File: src/rtl/lcd_fetch.sv
// lcd_fetch: screen fetch engine on the video side of blink.
// Walks the screen base file cell by cell, reads char, attribute and font
// byte over the video bus in the slots the Z80 leaves free, and hands one
// attributed pixel byte per cell to the LCD serializer.
module lcd_fetch #(
    parameter int COLS  = 106,
    parameter int TROWS = 8
) (
    input  logic        mck,
    input  logic        res,
    input  logic [1:0]  clkcnt,
    input  logic        lcdon,
    input  logic [12:0] pb0w,
    input  logic [9:0]  pb1w,
    input  logic [8:0]  pb2w,
    input  logic [10:0] pb3w,
    input  logic [10:0] sbrw,
    input  logic        t_1s,
    output logic [21:0] va,
    input  logic [7:0]  vid_cdo,
    output logic [7:0]  pix_data,
    output logic        pix_wide,
    output logic        pix_grey,
    output logic        pix_sof,
    output logic        pix_eol,
    output logic        pix_valid,
    input  logic        pix_ready
);

    typedef enum logic [2:0] {IDLE, RD_CHR, RD_ATR, RD_FNT, EMIT} state_t;

    localparam logic [6:0] COL_LAST = 7'(COLS - 1);
    localparam logic [2:0] TL_LAST  = 3'(TROWS - 1);

    state_t      state, state_next;
    logic [2:0]  tl, pr;
    logic [6:0]  col;
    logic [12:0] pb0;
    logic [9:0]  pb1;
    logic [8:0]  pb2;
    logic [10:0] pb3;
    logic [10:0] sbr;
    logic [7:0]  chr;
    logic [5:0]  atr;
    logic [9:0]  idx_hi;
    logic [8:0]  idx_lo;
    logic [7:0]  pix_next;
    logic        slot_free, last_col, last_cell;
    logic        cap_chr, cap_atr, cap_pix, take, clear_cnt, load_shadow;

    // Clock phase 2 belongs to the Z80; any other phase completes a read.
    assign slot_free = (clkcnt != 2'd2);
    assign last_col  = (col == COL_LAST);
    assign last_cell = last_col && (pr == 3'd7) && (tl == TL_LAST);

    // The word and its sideband are only meaningful while EMIT holds them.
    assign pix_valid = (state == EMIT);
    assign pix_sof   = pix_valid && (tl == 3'd0) && (pr == 3'd0) && (col == 7'd0);
    assign pix_eol   = pix_valid && last_col;

    // State register.
    always_ff @(posedge mck or posedge res) begin
        // NOTE: every clocked assignment is non-blocking so all registers
        // update together from pre-edge values, independent of block order.
        if (res) state <= IDLE;
        else     state <= state_next;
    end

    // Next state and per-cycle strobes; a dropped lcdon aborts any read.
    always_comb begin
        // NOTE: everything written here gets a default first, otherwise a
        // path that skips an assignment would infer a latch.
        state_next  = state;
        cap_chr     = 1'b0;
        cap_atr     = 1'b0;
        cap_pix     = 1'b0;
        take        = 1'b0;
        clear_cnt   = 1'b0;
        load_shadow = 1'b0;
        case (state)
            IDLE: begin
                if (lcdon) begin
                    state_next  = RD_CHR;
                    load_shadow = 1'b1;
                end
            end
            RD_CHR: begin
                if (!lcdon) begin
                    state_next = IDLE;
                    clear_cnt  = 1'b1;
                end else if (slot_free) begin
                    cap_chr    = 1'b1;
                    state_next = RD_ATR;
                end
            end
            RD_ATR: begin
                if (!lcdon) begin
                    state_next = IDLE;
                    clear_cnt  = 1'b1;
                end else if (slot_free) begin
                    cap_atr    = 1'b1;
                    state_next = RD_FNT;
                end
            end
            RD_FNT: begin
                if (!lcdon) begin
                    state_next = IDLE;
                    clear_cnt  = 1'b1;
                end else if (slot_free) begin
                    cap_pix    = 1'b1;
                    state_next = EMIT;
                end
            end
            EMIT: begin
                if (pix_ready) begin
                    take = 1'b1;
                    if (!lcdon) begin
                        state_next = IDLE;
                        clear_cnt  = 1'b1;
                    end else begin
                        state_next  = RD_CHR;
                        load_shadow = last_cell;
                    end
                end
            end
            default: state_next = IDLE;
        endcase
    end

    // Cell position: col fastest, then pixel row, then text line.
    always_ff @(posedge mck or posedge res) begin
        if (res) begin
            tl  <= '0;
            pr  <= '0;
            col <= '0;
        end else if (clear_cnt) begin
            tl  <= '0;
            pr  <= '0;
            col <= '0;
        end else if (take) begin
            if (last_col) begin
                col <= '0;
                if (pr == 3'd7) begin
                    pr <= '0;
                    tl <= (tl == TL_LAST) ? 3'd0 : tl + 3'd1;
                end else begin
                    pr <= pr + 3'd1;
                end
            end else begin
                col <= col + 7'd1;
            end
        end
    end

    // Base registers are frozen for a whole frame so a CPU update cannot tear it.
    always_ff @(posedge mck or posedge res) begin
        if (res) begin
            pb0 <= '0;
            pb1 <= '0;
            pb2 <= '0;
            pb3 <= '0;
            sbr <= '0;
        end else if (load_shadow) begin
            pb0 <= pb0w;
            pb1 <= pb1w;
            pb2 <= pb2w;
            pb3 <= pb3w;
            sbr <= sbrw;
        end
    end

    // Char and attribute captured as their reads complete.
    always_ff @(posedge mck or posedge res) begin
        if (res) begin
            chr <= '0;
            atr <= '0;
        end else begin
            if (cap_chr) chr <= vid_cdo;
            if (cap_atr) atr <= vid_cdo[5:0];
        end
    end

    // Attribute effects on the font byte; flash comes last and wins.
    always_comb begin
        pix_next = vid_cdo;
        if (!atr[5])
            pix_next = pix_next & 8'h3F;
        if (atr[1] && !atr[5] && (pr == 3'd7))
            pix_next = 8'h3F;
        if (atr[4])
            pix_next = pix_next ^ (atr[5] ? 8'hFF : 8'h3F);
        if (atr[3] && t_1s)
            pix_next = 8'h00;
    end

    // Output word register, loaded as the font read completes.
    always_ff @(posedge mck or posedge res) begin
        if (res) begin
            pix_data <= '0;
            pix_wide <= 1'b0;
            pix_grey <= 1'b0;
        end else if (cap_pix) begin
            pix_data <= pix_next;
            pix_wide <= atr[5];
            pix_grey <= atr[2];
        end
    end

    // Video address decode; upper char ranges select the alternate font bank.
    always_comb begin
        idx_hi = {atr[1:0], chr};
        idx_lo = {atr[0], chr};
        va     = '0;
        case (state)
            RD_CHR: va = {sbr, tl, col, 1'b0};
            RD_ATR: va = {sbr, tl, col, 1'b1};
            RD_FNT: begin
                if (atr[5]) begin
                    if (idx_hi >= 10'h300) va = {pb3, idx_hi[7:0], pr};
                    else                   va = {pb2, idx_hi, pr};
                end else begin
                    if (idx_lo >= 9'h1C0)  va = {pb0, idx_lo[5:0], pr};
                    else                   va = {pb1, idx_lo, pr};
                end
            end
            default: va = '0;
        endcase
    end

endmodule

File: config.mk
export PLATFORM = asap7
export DESIGN_NAME = lcd_fetch
export DESIGN_NICKNAME = d
export VERILOG_FILES = /design/src/rtl/lcd_fetch.sv
export SDC_FILE = /design/constraint.sdc
export NUM_CORES = 1
export LEC_CHECK = 0
export ABC_AREA = 1
export ABC_CLOCK_PERIOD_IN_PS = 340
export BUFFER_PORTS_ARGS = -buffer_cell BUFx2_ASAP7_75t_R
export CAP_MARGIN = 20
export CORE_UTILIZATION = 59
export CORNER = TC
export CTS_CLUSTER_DIAMETER = 20
export DETAILED_ROUTE_END_ITERATION = 8
export HOLD_SLACK_MARGIN = 5.0
export PLACE_DENSITY = 0.84
export SLEW_MARGIN = 20
export SYNTH_ARGS = -nofsm -noshare
export SYNTH_HDL_FRONTEND = slang
export SYNTH_SLANG_ARGS = --single-unit
File: constraint.sdc
# times in ps, capacitances in fF
create_clock -name mck -period 340 [get_ports mck]
set_input_delay 34 -clock mck [delete_from_list [all_inputs] [get_ports mck]]
set_output_delay 34 -clock mck [all_outputs]
set_load 1 [all_outputs]
==> run summary, run 1 <==
## Yosys
* 0.1928 — complex-gate fraction of the synthesized area
* 0.1424 µm² — mean instance size in the synthesized netlist
* 94 — flip-flop and latch count after synthesis
* 0 — adder and majority cell fraction of the synthesized area
* 32 — count of cell types in the netlist
* DFFASRHQNx1_ASAP7_75t_R — prevailing post-synth register cell
* 0.01527 — xor/xnor cell area share of the yosys netlist
* 94.54 µm² — mapped cell area
* 1.000 — share of synthesized flip-flops with an asynchronous set or reset
* 664 — synthesized instance count
* 0.3041 — share of synthesized cell area in and, or, nand and nor gates
* 1 — number of warnings printed during yosys synthesis
* 0.3769 — sequential share of the synthesized area
* simple AND/OR/NAND/NOR gates — main combinational cell family by area after synthesis

## Floorplan
* 46 — standard-cell rows
* 156.3 µm² — Placeable Area
* 14.66 µm — die height
* 0.6050 — initial core utilization
* 104 — count of pins on the block boundary
* 14.66 µm — horizontal extent of the die
* 214.9 µm² — Die Footprint

## Final layout
* BUFx2_ASAP7_75t_R — most frequent standard cell in the layout excluding fill and tap cells
* 1007 — net count of the finished layout
* BUFx2_ASAP7_75t_R (166), INVx1_ASAP7_75t_R (106), DFFASRHQNx1_ASAP7_75t_R (94), TIEHIx1_ASAP7_75t_R (94), OAI21x1_ASAP7_75t_R (73) — top library cells by usage in the layout, fill and taps aside
* 0 — ant diodes
* 1034 — non-filler cells, final
* 21.50% — synthesis-to-layout area growth
* 767 — fillers
* 0.3524 — fraction of layout cells with a size suffix above 1

## Global route
* M2 — global-route layer with the greatest usage
* 0 — GR Overflow Total
* 6488 — via count of the first global-routing pass
* 0.2641 — M2 Resource Use GR
* 0.2381 — fraction of M3 tracks used by global routing
* 55 — largest net degree at the start of global routing
* 3.185 mm — global-route wire length before repair
* 0.03164 — M4 capacity usage during global routing
* 0.1160 — global-route total usage across every layer

## Timing
* 0 — final number of hold-violating endpoints
* 347.2 ps — final critical-path required period
* 0.4807 — Max transition margin
* 4.752 ps — setup skew after layout
* -64.68 ps — final total negative setup slack
* 17 — endpoints failing setup
* 1.021 — portion of the clock cycle consumed by the worst path in the final layout
* -7.231 ps — fin worst setup slack
* 2.880 GHz — Peak Freq
* yes — RSZ-0062 raised after global routing
* 166.2 ps — Tightest Pin Transition
* 0 — count of pins over their slew limit

## Clock network
* 67 ps — clock network latency to the later pin of the worst-skew pair
* done — CTS tree
* 3 — htree depth
* 94 — total clock sinks
* 27 ps — clock-pin slew on the worst setup and hold paths
* 2 — Longest Clk Path Bufs
* BUFx4_ASAP7_75t_R — Clock Tree Root
* 9 — number of buffers created by CTS

## Placement
* 103 — total of buffers placed on input and output ports
* 0.5729 — Routability Congestion
* 1.430 mm — final HPWL from detailed placement
* 18.98 ps — worst setup slack before clock tree synthesis
* 936 — Post-Place Cells

## Job
* 0 — Maximum Capacitance Violations

## Route
* 0 — DRC violation count after routing
* 238 — first-iteration detailed-routing DRC count
* 651 µm — WL M2
* 249 µm — Routed M4 length
* 4 — iteration count of the initial detailed-routing pass
* 6.701 — post-DR vias/cell
* 0 — residual antenna-violating net count after detailed routing
* 1.037 mm — sum of M3 wire segment lengths after detailed routing
* 2.014 mm — Total Routed Length
* 6929 — vias after detailed routing
* 1.948 µm — routed length per instance

## Power and ir drop
* 4.822 mV — highest ir drop seen on vdd
* 1853 µW — overall power of the completed layout
* 0.08070 µW — static leakage
* 16130 mW/mm² — cell area power density

## Critical path
* 313 ps — Critical Path AT
* DFFASRHQNx1_ASAP7_75t_R — crit path max-delay cell type
* state[2] — FF-to-FF Start
* BUFx6f_ASAP7_75t_R — most numerous cell on the critical path
* output pin — CP Capture Type
* 77 ps — delay of the slowest cell on the worst path
* register — category of the worst setup path launch point
* 5 ps — setup slack, reg-to-reg
* BUFx6f, AND3x2, AO21x2, BUFx6f, NAND2x1, OAI21x1, BUFx2 — worst-path cell chain
* 306 ps — required time at the worst-slack endpoint
* pb0[4] — Critical R2R Capture
* 8 — depth of the worst register-to-register path
* register to output pin — critical path class
* 8 — Worst Path Max Fanout

## Outcome
* negative setup slack — violated checks
* finished, violations left — status

## Hold path
* input port to asynchronous set/reset pin — Hold/Removal Path Class

-- sequential cells by signal, summed over array words and instances, names as in the netlist --
signal,flops
pb0,13
pb3,11
sbr,11
pb1,10
pb2,9
chr,8
pix_data,8
col,7
atr,6
pr,3
state,3
tl,3
pix_grey,1
pix_wide,1
-- synthesized netlist by cell type (all sizes together), types with 11 or more instances --
cell,instances,area share
NAND2,95,0.12
AO21,54,0.050
DFFASRHQN,94,0.38
NOR2,51,0.048
AND3,15,0.014
OA211,11,0.014
NAND3,56,0.098
AO32,11,0.014
AOI21,14,0.017
OAI21,73,0.090
INV,113,0.053
BUF,41,0.058
-- metrics by stage --
stage	area (µm²)	hold slack, ps	utilization
after CTS	113.1	6.085	0.7235
after global placement	106.1	62.45	0.6789
after detailed placement	106.1	62.05	0.6789
final	114.9	6.013	0.7350
after floorplan	98.60	41.55	-
after global routing	114.9	5.036	0.7350
-- repair_timing --
item                       CTS  global route
pin swaps                    0             4
setup buffers                7             7
hold endpoints to repair    86             8
cloned                       1             2
setup endpoints to repair   21            72
resized for setup           12            12
hold buffers                58             8
-- final cells by class --
type	count	area (µm²)	area share
Tap cell	92	2.683	0.02336
Clock buffer	15	1.764	0.01536
Inverter	113	5.088	0.04430
Timing Repair Buffer	210	16.72	0.1456
Tie cell	94	4.112	0.03580
Sequential cell	94	35.63	0.3102
Multi-Input combinational cell	416	48.86	0.4254
-- cell families (layout without fill, tap and decap cells) --
| family | after synthesis | after routing |
|---|---|---|
| buffers and inverters | 154 | 338 |
| AOI/OAI and AO/OA | 170 | 171 |
| xor gates and xnor gates | 9 | 9 |
| DFF | 94 | 94 |
| other | 1 | 94 |
| and+or+nand+nor | 236 | 236 |
-- worst max-delay path, delay by kind of cell (launching register included) --
kind | cells | cell delay (ps)
buffers and inverters | 3 | 77
DFF | 1 | 77
AOI/OAI and AO/OA | 2 | 51
and+or+nand+nor | 2 | 38
-- worst max path at each step --
| stage | start | endpoint | depth (start not counted) | slack [ps] |
|---|---|---|---|---|
| floorplan | state[1] | sbr[10] | 9 | 43 |
| global placement | col[6] | pb3[8] | 9 | 25 |
| detailed placement | state[0] | pb2[2] | 8 | 19 |
| CTS | atr[0] | va[12] | 6 | -3 |
| global route | state[2] | va[19] | 7 | -16 |
| finish | state[2] | va[19] | 7 | -7 |
-- per-layer routing --
layer,share of wire,vias up
M1,-,2582
M6,0,0
M7,0,-
M4,0.12,72
M3,0.51,547
M5,0.038,0
M2,0.32,3728
-- where the power goes --
part	internal, µW	total, µW	switching (µW)
Sequential	492	551	59.0
Clock	92.6	196	104
Combinational	453	1110	654
Total	1040	1850	816
(Power assumes the default switching activity.)
==> run 2: changes to the inputs <==
--- a/config.mk
+++ b/config.mk
@@ -7,7 +7,7 @@
 export LEC_CHECK = 0
 export ABC_AREA = 1
 export ABC_CLOCK_PERIOD_IN_PS = 340
-export BUFFER_PORTS_ARGS = -buffer_cell BUFx2_ASAP7_75t_R
+export BUFFER_PORTS_ARGS = -buffer_cell BUFx3_ASAP7_75t_R
 export CAP_MARGIN = 20
 export CORE_UTILIZATION = 59
 export CORNER = TC
==> run summary, run 2 (synthesized netlist as in run 1, its figures left out) <==
## Outcome
* finished, violations left — status, unchanged
* negative setup slack — violated checks, unchanged

## Route
* 4 — iteration count of the initial detailed-routing pass, unchanged
* 0 — residual antenna-violating net count after detailed routing, unchanged
* 6.546 — post-DR vias/cell, was 6.701
* 0 — DRC violation count after routing, unchanged
* 6971 — vias after detailed routing, was 6929
* 1.875 µm — routed length per instance, was 1.948 µm
* 1.997 mm — Total Routed Length, was 2.014 mm
* 200 — first-iteration detailed-routing DRC count, was 238

## Timing
* 404.2 ps — final critical-path required period, was 347.2 ps
* yes — RSZ-0062 raised after global routing, unchanged
* 0.09929 — Max transition margin, was 0.4807
* 2.474 GHz — Peak Freq, was 2.880 GHz
* 0 — final number of hold-violating endpoints, unchanged
* 288.2 ps — Tightest Pin Transition, was 166.2 ps
* 0 — count of pins over their slew limit, unchanged
* 4.303 ps — setup skew after layout, was 4.752 ps
* -64.21 ps — fin worst setup slack, was -7.231 ps
* 50 — endpoints failing setup, was 17
* 1.189 — portion of the clock cycle consumed by the worst path in the final layout, was 1.021

## Clock network
* 2 — Longest Clk Path Bufs, unchanged
* done — CTS tree, unchanged
* 94 — total clock sinks, unchanged
* BUFx4_ASAP7_75t_R — Clock Tree Root, unchanged
* 26 ps — clock-pin slew on the worst setup and hold paths, was 27 ps
* 3 — htree depth, unchanged
* 9 — number of buffers created by CTS, unchanged
* 65 ps — clock network latency to the later pin of the worst-skew pair, was 67 ps

## Floorplan
* 0.6050 — initial core utilization, unchanged
* 46 — standard-cell rows, unchanged
* 214.9 µm² — Die Footprint, unchanged
* 14.66 µm — die height, unchanged
* 104 — count of pins on the block boundary, unchanged
* 14.66 µm — horizontal extent of the die, unchanged
* 156.3 µm² — Placeable Area, unchanged

## Placement
* 0.5790 — Routability Congestion, was 0.5729
* 25.47 ps — worst setup slack before clock tree synthesis, was 18.98 ps
* 107.4 µm² — area of placed instances, was 106.1 µm²
* 1.403 mm — final HPWL from detailed placement, was 1.430 mm
* 103 — total of buffers placed on input and output ports, unchanged

## Final layout
* 0 — ant diodes, unchanged
* 121.6 µm² — summed area of non-filler cells in the final layout, was 114.9 µm²
* pb0 x13, pb3 x11, sbr x11 — biggest registers after layout, unchanged
* 1038 — net count of the finished layout, was 1007
* 13 — flip-flop count of the largest register, all copies and words added, unchanged
* 28.64% — synthesis-to-layout area growth, was 21.50%
* 51.79 µm² — area of the multi-input gates, was 48.86 µm²
* BUFx3_ASAP7_75t_R (125), BUFx2_ASAP7_75t_R (109), INVx1_ASAP7_75t_R (106) — top library cells by usage in the layout, fill and taps aside, was BUFx2_ASAP7_75t_R (166), INVx1_ASAP7_75t_R (106), DFFASRHQNx1_ASAP7_75t_R (94), TIEHIx1_ASAP7_75t_R (94), OAI21x1_ASAP7_75t_R (73)
* BUFx3_ASAP7_75t_R — most frequent standard cell in the layout excluding fill and tap cells, was BUFx2_ASAP7_75t_R
* 0.7782 — Final Util, was 0.7350
* 657 — fillers, was 767
* 0.4018 — fraction of layout cells with a size suffix above 1, was 0.3524
* 35.63 µm² — sequential cell area, unchanged
* pb0 — largest reg by FF count, unchanged

## Global route
* 3.149 mm — global-route wire length before repair, was 3.185 mm
* 6495 — via count of the first global-routing pass, was 6488
* 55 — largest net degree at the start of global routing, unchanged
* 0 — GR Overflow Total, unchanged
* 0.1148 — global-route total usage across every layer, was 0.1160

## Critical path
* 54 — Worst Path Max Fanout, was 8
* register — category of the worst setup path launch point, unchanged
* state[1] — FF-to-FF Start, was state[2]
* sbr[5] — Critical R2R Capture, was pb0[4]
* DFFASRHQNx1_ASAP7_75t_R — crit path max-delay cell type, unchanged
* simple AND/OR/NAND/NOR gates — cell family contributing the most delay on the critical path, was buffers and inverters
* 3 — crit path buf inv count, unchanged
* BUFx3, BUFx3, NAND2x2, NOR3x1, NAND3x1, OAI21x1, BUFx24, NAND3x2, NAND2x2 — worst-path cell chain, was BUFx6f, AND3x2, AO21x2, BUFx6f, NAND2x1, OAI21x1, BUFx2
* 463 ps — Critical Path AT, was 313 ps
* 65 ps — delay of the slowest cell on the worst path, was 77 ps
* 9 — depth of the worst register-to-register path, was 8
* register — CP Capture Type, was output pin
* register to register — critical path class, was register to output pin
* 399 ps — required time at the worst-slack endpoint, was 306 ps
* -64 ps — setup slack, reg-to-reg, was 5 ps

## Hold path
* input port to register — Hold/Removal Path Class, was input port to asynchronous set/reset pin
* pb3w[3] — start point of the worst min-delay path
* pb3[3] — capture endpoint of the worst hold path
* 4 — worst hold path depth

## Power and ir drop
* 4.824 mV — highest ir drop seen on vdd, was 4.822 mV
* 15720 mW/mm² — cell area power density, was 16130 mW/mm²
* 1912 µW — overall power of the completed layout, was 1853 µW
* 0.08885 µW — static leakage, was 0.08070 µW

## Job
* 0 — Maximum Capacitance Violations, unchanged

[run 2: cell count changes in the layout (fill, tap and decap cells not counted), sizes merged]
cell / previous run / this run
INV: 113 / 114
AO21: 55 / 54
BUF: 225 / 256
[run 2: per-stage QoR]
stage | setup TNS (ps) | std cells | hold slack [ps]
final | -2074 | 1065 | 7.990
after global routing | -2456 | 1065 | 5.187
after CTS | -23.35 | 1027 | 5.001
after detailed placement | 0 | 930 | 60.09
after global placement | 0 | 930 | 60.13
after floorplan | 0 | 757 | 41.55
[run 2: how the worst max path moves through the flow]
stage | start | to | slack (ps) | cells after the start
finish | state[1] | sbr[5] | -64 | 9
floorplan | state[1] | sbr[10] | 43 | 9
detailed placement | state[0] | pb3[6] | 25 | 8
global placement | state[0] | va[21] | 32 | 6
global route | state[1] | pb2[0] | -66 | 9
CTS | state[2] | va[1] | -2 | 6
[run 2: final cells by class]
class / count / area share
Clock inverter: 1 / 0.0005994
Multi-Input combinational cell: 415 / 0.4258
Timing Repair Buffer: 242 / 0.1713
Tie cell: 94 / 0.03381
Sequential cell: 94 / 0.2930
Tap cell: 92 / 0.02206
Clock buffer: 14 / 0.01139
Inverter: 113 / 0.04196
[run 2: report_power, final]
group	internal (µW)	switching (µW)	total [µW]
combinational	504	684	1190
clock	70.3	102	173
sequential	492	60.1	552
total	1070	847	1910
[run 2: metal layers]
| layer | vias up | routed length [µm] | share of wire | track usage |
|---|---|---|---|---|
| M7 | - | 0 | 0 | 0 |
| M6 | 0 | 0 | 0 | 0 |
| M5 | 0 | 73 | 0.037 | 0.03433 |
| M4 | 74 | 259 | 0.13 | 0.02587 |
| M3 | 531 | 1022 | 0.51 | 0.2318 |
| M2 | 3740 | 642 | 0.32 | 0.2695 |
| M1 | 2626 | - | - | - |
[run 2: repair_timing]
item / 4_1_cts / 5_1_grt
endpoints found under the hold margin: 101 / 31
resized for setup: 20 / 26
endpoints found under the setup margin: 21 / 61
setup buffers: 9 / 6
hold buffers: 73 / 31
pin swaps: 3 / 10
cloned: 0 / 1
[run 2: tightest hold or removal path: cells and delay by family]
| family | cells | cell delay [ps] |
|---|---|---|
| buf+inv | 2 | 33 |
| simple gates | 2 | 22 |
==> run 3: changes to the inputs <==
==> constraint.sdc (replaced) <==
# times in ps, capacitances in fF
create_clock -name mck -period 340 [get_ports mck]
set_input_delay 17 -clock mck [delete_from_list [all_inputs] [get_ports mck]]
set_output_delay 17 -clock mck [all_outputs]
set_load 1 [all_outputs]
==> run summary, run 3 (synthesized netlist as in run 1, its figures left out) <==
## Floorplan
* 14.66 µm — die height, unchanged
* 214.9 µm² — Die Footprint, unchanged
* 14.66 µm — horizontal extent of the die, unchanged
* 104 — count of pins on the block boundary, unchanged
* 46 — standard-cell rows, unchanged
* 0.6050 — initial core utilization, unchanged
* 156.3 µm² — Placeable Area, unchanged

## Global route
* 0 — GR Overflow Total, unchanged
* 0.2512 — fraction of M3 tracks used by global routing, was 0.2318
* 0.1198 — global-route total usage across every layer, was 0.1148
* 0.02699 — M4 capacity usage during global routing, was 0.02587
* M2 — global-route layer with the greatest usage, unchanged
* 3.331 mm — global-route wire length before repair, was 3.149 mm
* 6978 — via count of the first global-routing pass, was 6495
* 58 — largest net degree at the start of global routing, was 55
* 0.2725 — M2 Resource Use GR, was 0.2695

## Critical path
* 404 ps — required time at the worst-slack endpoint, was 399 ps
* register to register — critical path class, unchanged
* 3 — crit path buf inv count, unchanged
* DFFASRHQNx1_ASAP7_75t_R — crit path max-delay cell type, unchanged
* simple AND/OR/NAND/NOR gates — cell family contributing the most delay on the critical path, unchanged
* register — category of the worst setup path launch point, unchanged
* 404 ps — Critical Path AT, was 463 ps
* NAND2x2_ASAP7_75t_R — most numerous cell on the critical path
* register — CP Capture Type, unchanged
* 67 ps — delay of the slowest cell on the worst path, was 65 ps
* BUFx3, NAND2x2, NOR2x1, BUFx6f, NAND3x1, BUFx2, NAND2x2 — worst-path cell chain, was BUFx3, BUFx3, NAND2x2, NOR3x1, NAND3x1, OAI21x1, BUFx24, NAND3x2, NAND2x2
* 54 — Worst Path Max Fanout, unchanged

## Power and ir drop
* 0.09204 µW — static leakage, was 0.08885 µW
* 1891 µW — overall power of the completed layout, was 1912 µW
* 15290 mW/mm² — cell area power density, was 15720 mW/mm²
* 5.252 mV — highest ir drop seen on vdd, was 4.824 mV

## Route
* 139 — first-iteration detailed-routing DRC count, was 200
* 4 — iteration count of the initial detailed-routing pass, unchanged
* 0 — DRC violation count after routing, unchanged
* 1.821 µm — routed length per instance, was 1.875 µm
* 6.480 — post-DR vias/cell, was 6.546
* 2.080 mm — Total Routed Length, was 1.997 mm
* 0 — residual antenna-violating net count after detailed routing, unchanged
* 7400 — vias after detailed routing, was 6971

## Hold path
* input port to register — Hold/Removal Path Class, unchanged

## Final layout
* BUFx2_ASAP7_75t_R (186), BUFx3_ASAP7_75t_R (122), INVx1_ASAP7_75t_R (106) — top library cells by usage in the layout, fill and taps aside, was BUFx3_ASAP7_75t_R (125), BUFx2_ASAP7_75t_R (109), INVx1_ASAP7_75t_R (106)
* 1114 — net count of the finished layout, was 1038
* 30.81% — synthesis-to-layout area growth, was 28.64%
* 13 — flip-flop count of the largest register, all copies and words added, unchanged
* pb0 — largest reg by FF count, unchanged
* 0 — ant diodes, unchanged
* 1142 — non-filler cells, final, was 1065
* 123.7 µm² — summed area of non-filler cells in the final layout, was 121.6 µm²
* 0.4162 — fraction of layout cells with a size suffix above 1, was 0.4018
* pb0 x13, pb3 x11, sbr x11 — biggest registers after layout, unchanged
* BUFx2_ASAP7_75t_R — most frequent standard cell in the layout excluding fill and tap cells, was BUFx3_ASAP7_75t_R

## Clock network
* 3 — htree depth, unchanged
* 68 ps — clock network latency to the later pin of the worst-skew pair, was 65 ps
* 94 — total clock sinks, unchanged
* BUFx4_ASAP7_75t_R — Clock Tree Root, unchanged
* done — CTS tree, unchanged
* 2 — Longest Clk Path Bufs, unchanged
* 9 — number of buffers created by CTS, unchanged
* 30 ps — clock-pin slew on the worst setup and hold paths, was 26 ps

## Placement
* 935 — Post-Place Cells, was 930
* 103 — total of buffers placed on input and output ports, unchanged
* 107.6 µm² — area of placed instances, was 107.4 µm²
* 1.401 mm — final HPWL from detailed placement, was 1.403 mm
* 0.5873 — Routability Congestion, was 0.5790

## Timing
* 2 — endpoints failing setup, was 50
* 0.3338 — Max transition margin, was 0.09929
* 2.939 GHz — Peak Freq, was 2.474 GHz
* 1.001 — portion of the clock cycle consumed by the worst path in the final layout, was 1.189
* yes — RSZ-0062 raised after global routing, unchanged
* -0.2056 ps — fin worst setup slack, was -64.21 ps
* 0 — count of pins over their slew limit, unchanged
* 340.2 ps — final critical-path required period, was 404.2 ps
* 213.2 ps — Tightest Pin Transition, was 288.2 ps
* 5.126 ps — setup skew after layout, was 4.303 ps
* 0 — final number of hold-violating endpoints, unchanged

## Outcome
* negative setup slack — violated checks, unchanged
* finished, violations left — status, unchanged

## Job
* 0 — Maximum Capacitance Violations, unchanged

## run 3: where the power goes
group / internal [µW] / switching [µW] / leakage [µW]
Clock: 69.4 / 120 / 0.00202
Sequential: 491 / 61.6 / 0.0155
Combinational: 493 / 656 / 0.0745
## run 3: metrics by stage
step           hold WS (ps)  utilization  setup WS [ps]  setup TNS, ps
2_1_floorplan         24.55            -          42.53              0
3_3_place_gp          43.22       0.6883          26.67              0
3_5_place_dp          43.22       0.6883          19.27              0
4_1_cts               5.091       0.7808          1.160              0
5_1_grt               5.209       0.7914         -2.698         -4.427
6_report              7.020       0.7914        -0.2056        -0.2663
## run 3: timing repair
item / 4_1_cts / 5_1_grt
setup buffers: 3 / 2
hold endpoints to repair: 117 / 15
hold buffers: 171 / 15
pin swaps: 0 / 1
gates resized for setup: 5 / 8
setup endpoints to repair: 20 / 20
## run 3: worst paths after layout
| kind | start | cells after the start | endpoint | slack [ps] |
|---|---|---|---|---|
| setup / recovery | state[0] | 7 | sbr[9] | -0.2 |
| hold / removal | pix_ready | 5 | pr[0] | 7 |
| setup reg to reg | state[0] | 7 | sbr[9] | -0.2 |
| hold reg to reg | pb3[7] | 3 | pb3[7] | 67 |
| max in group asynchronous | res | 6 | pb3[5] | 211 |
| min in group asynchronous | res | 5 | pix_data[4] | 12 |
## run 3: area by class of cell
type	instances	area (µm²)
tap	92	2.683
sequential	94	35.63
fill	661	32.60
clock buffer	10	1.123
timing repair buffer	318	25.86
multi-input combinational	415	48.62
tie	94	4.112
inverter	113	5.088
clock inverter	6	0.5395
## run 3: per-layer routing
| metal | part of all wire | wire length, µm |
|---|---|---|
| M7 | 0 | 0 |
| M4 | 0.13 | 262 |
| M2 | 0.32 | 667 |
| M6 | 0 | 0 |
| M3 | 0.52 | 1082 |
| M5 | 0.032 | 67 |
## run 3: worst reg2reg max path: cells and delay by family (launching register included)
family	cells	stage delay, ps
buffers and inverters	3	100
DFF	1	67
and+or+nand+nor	4	170
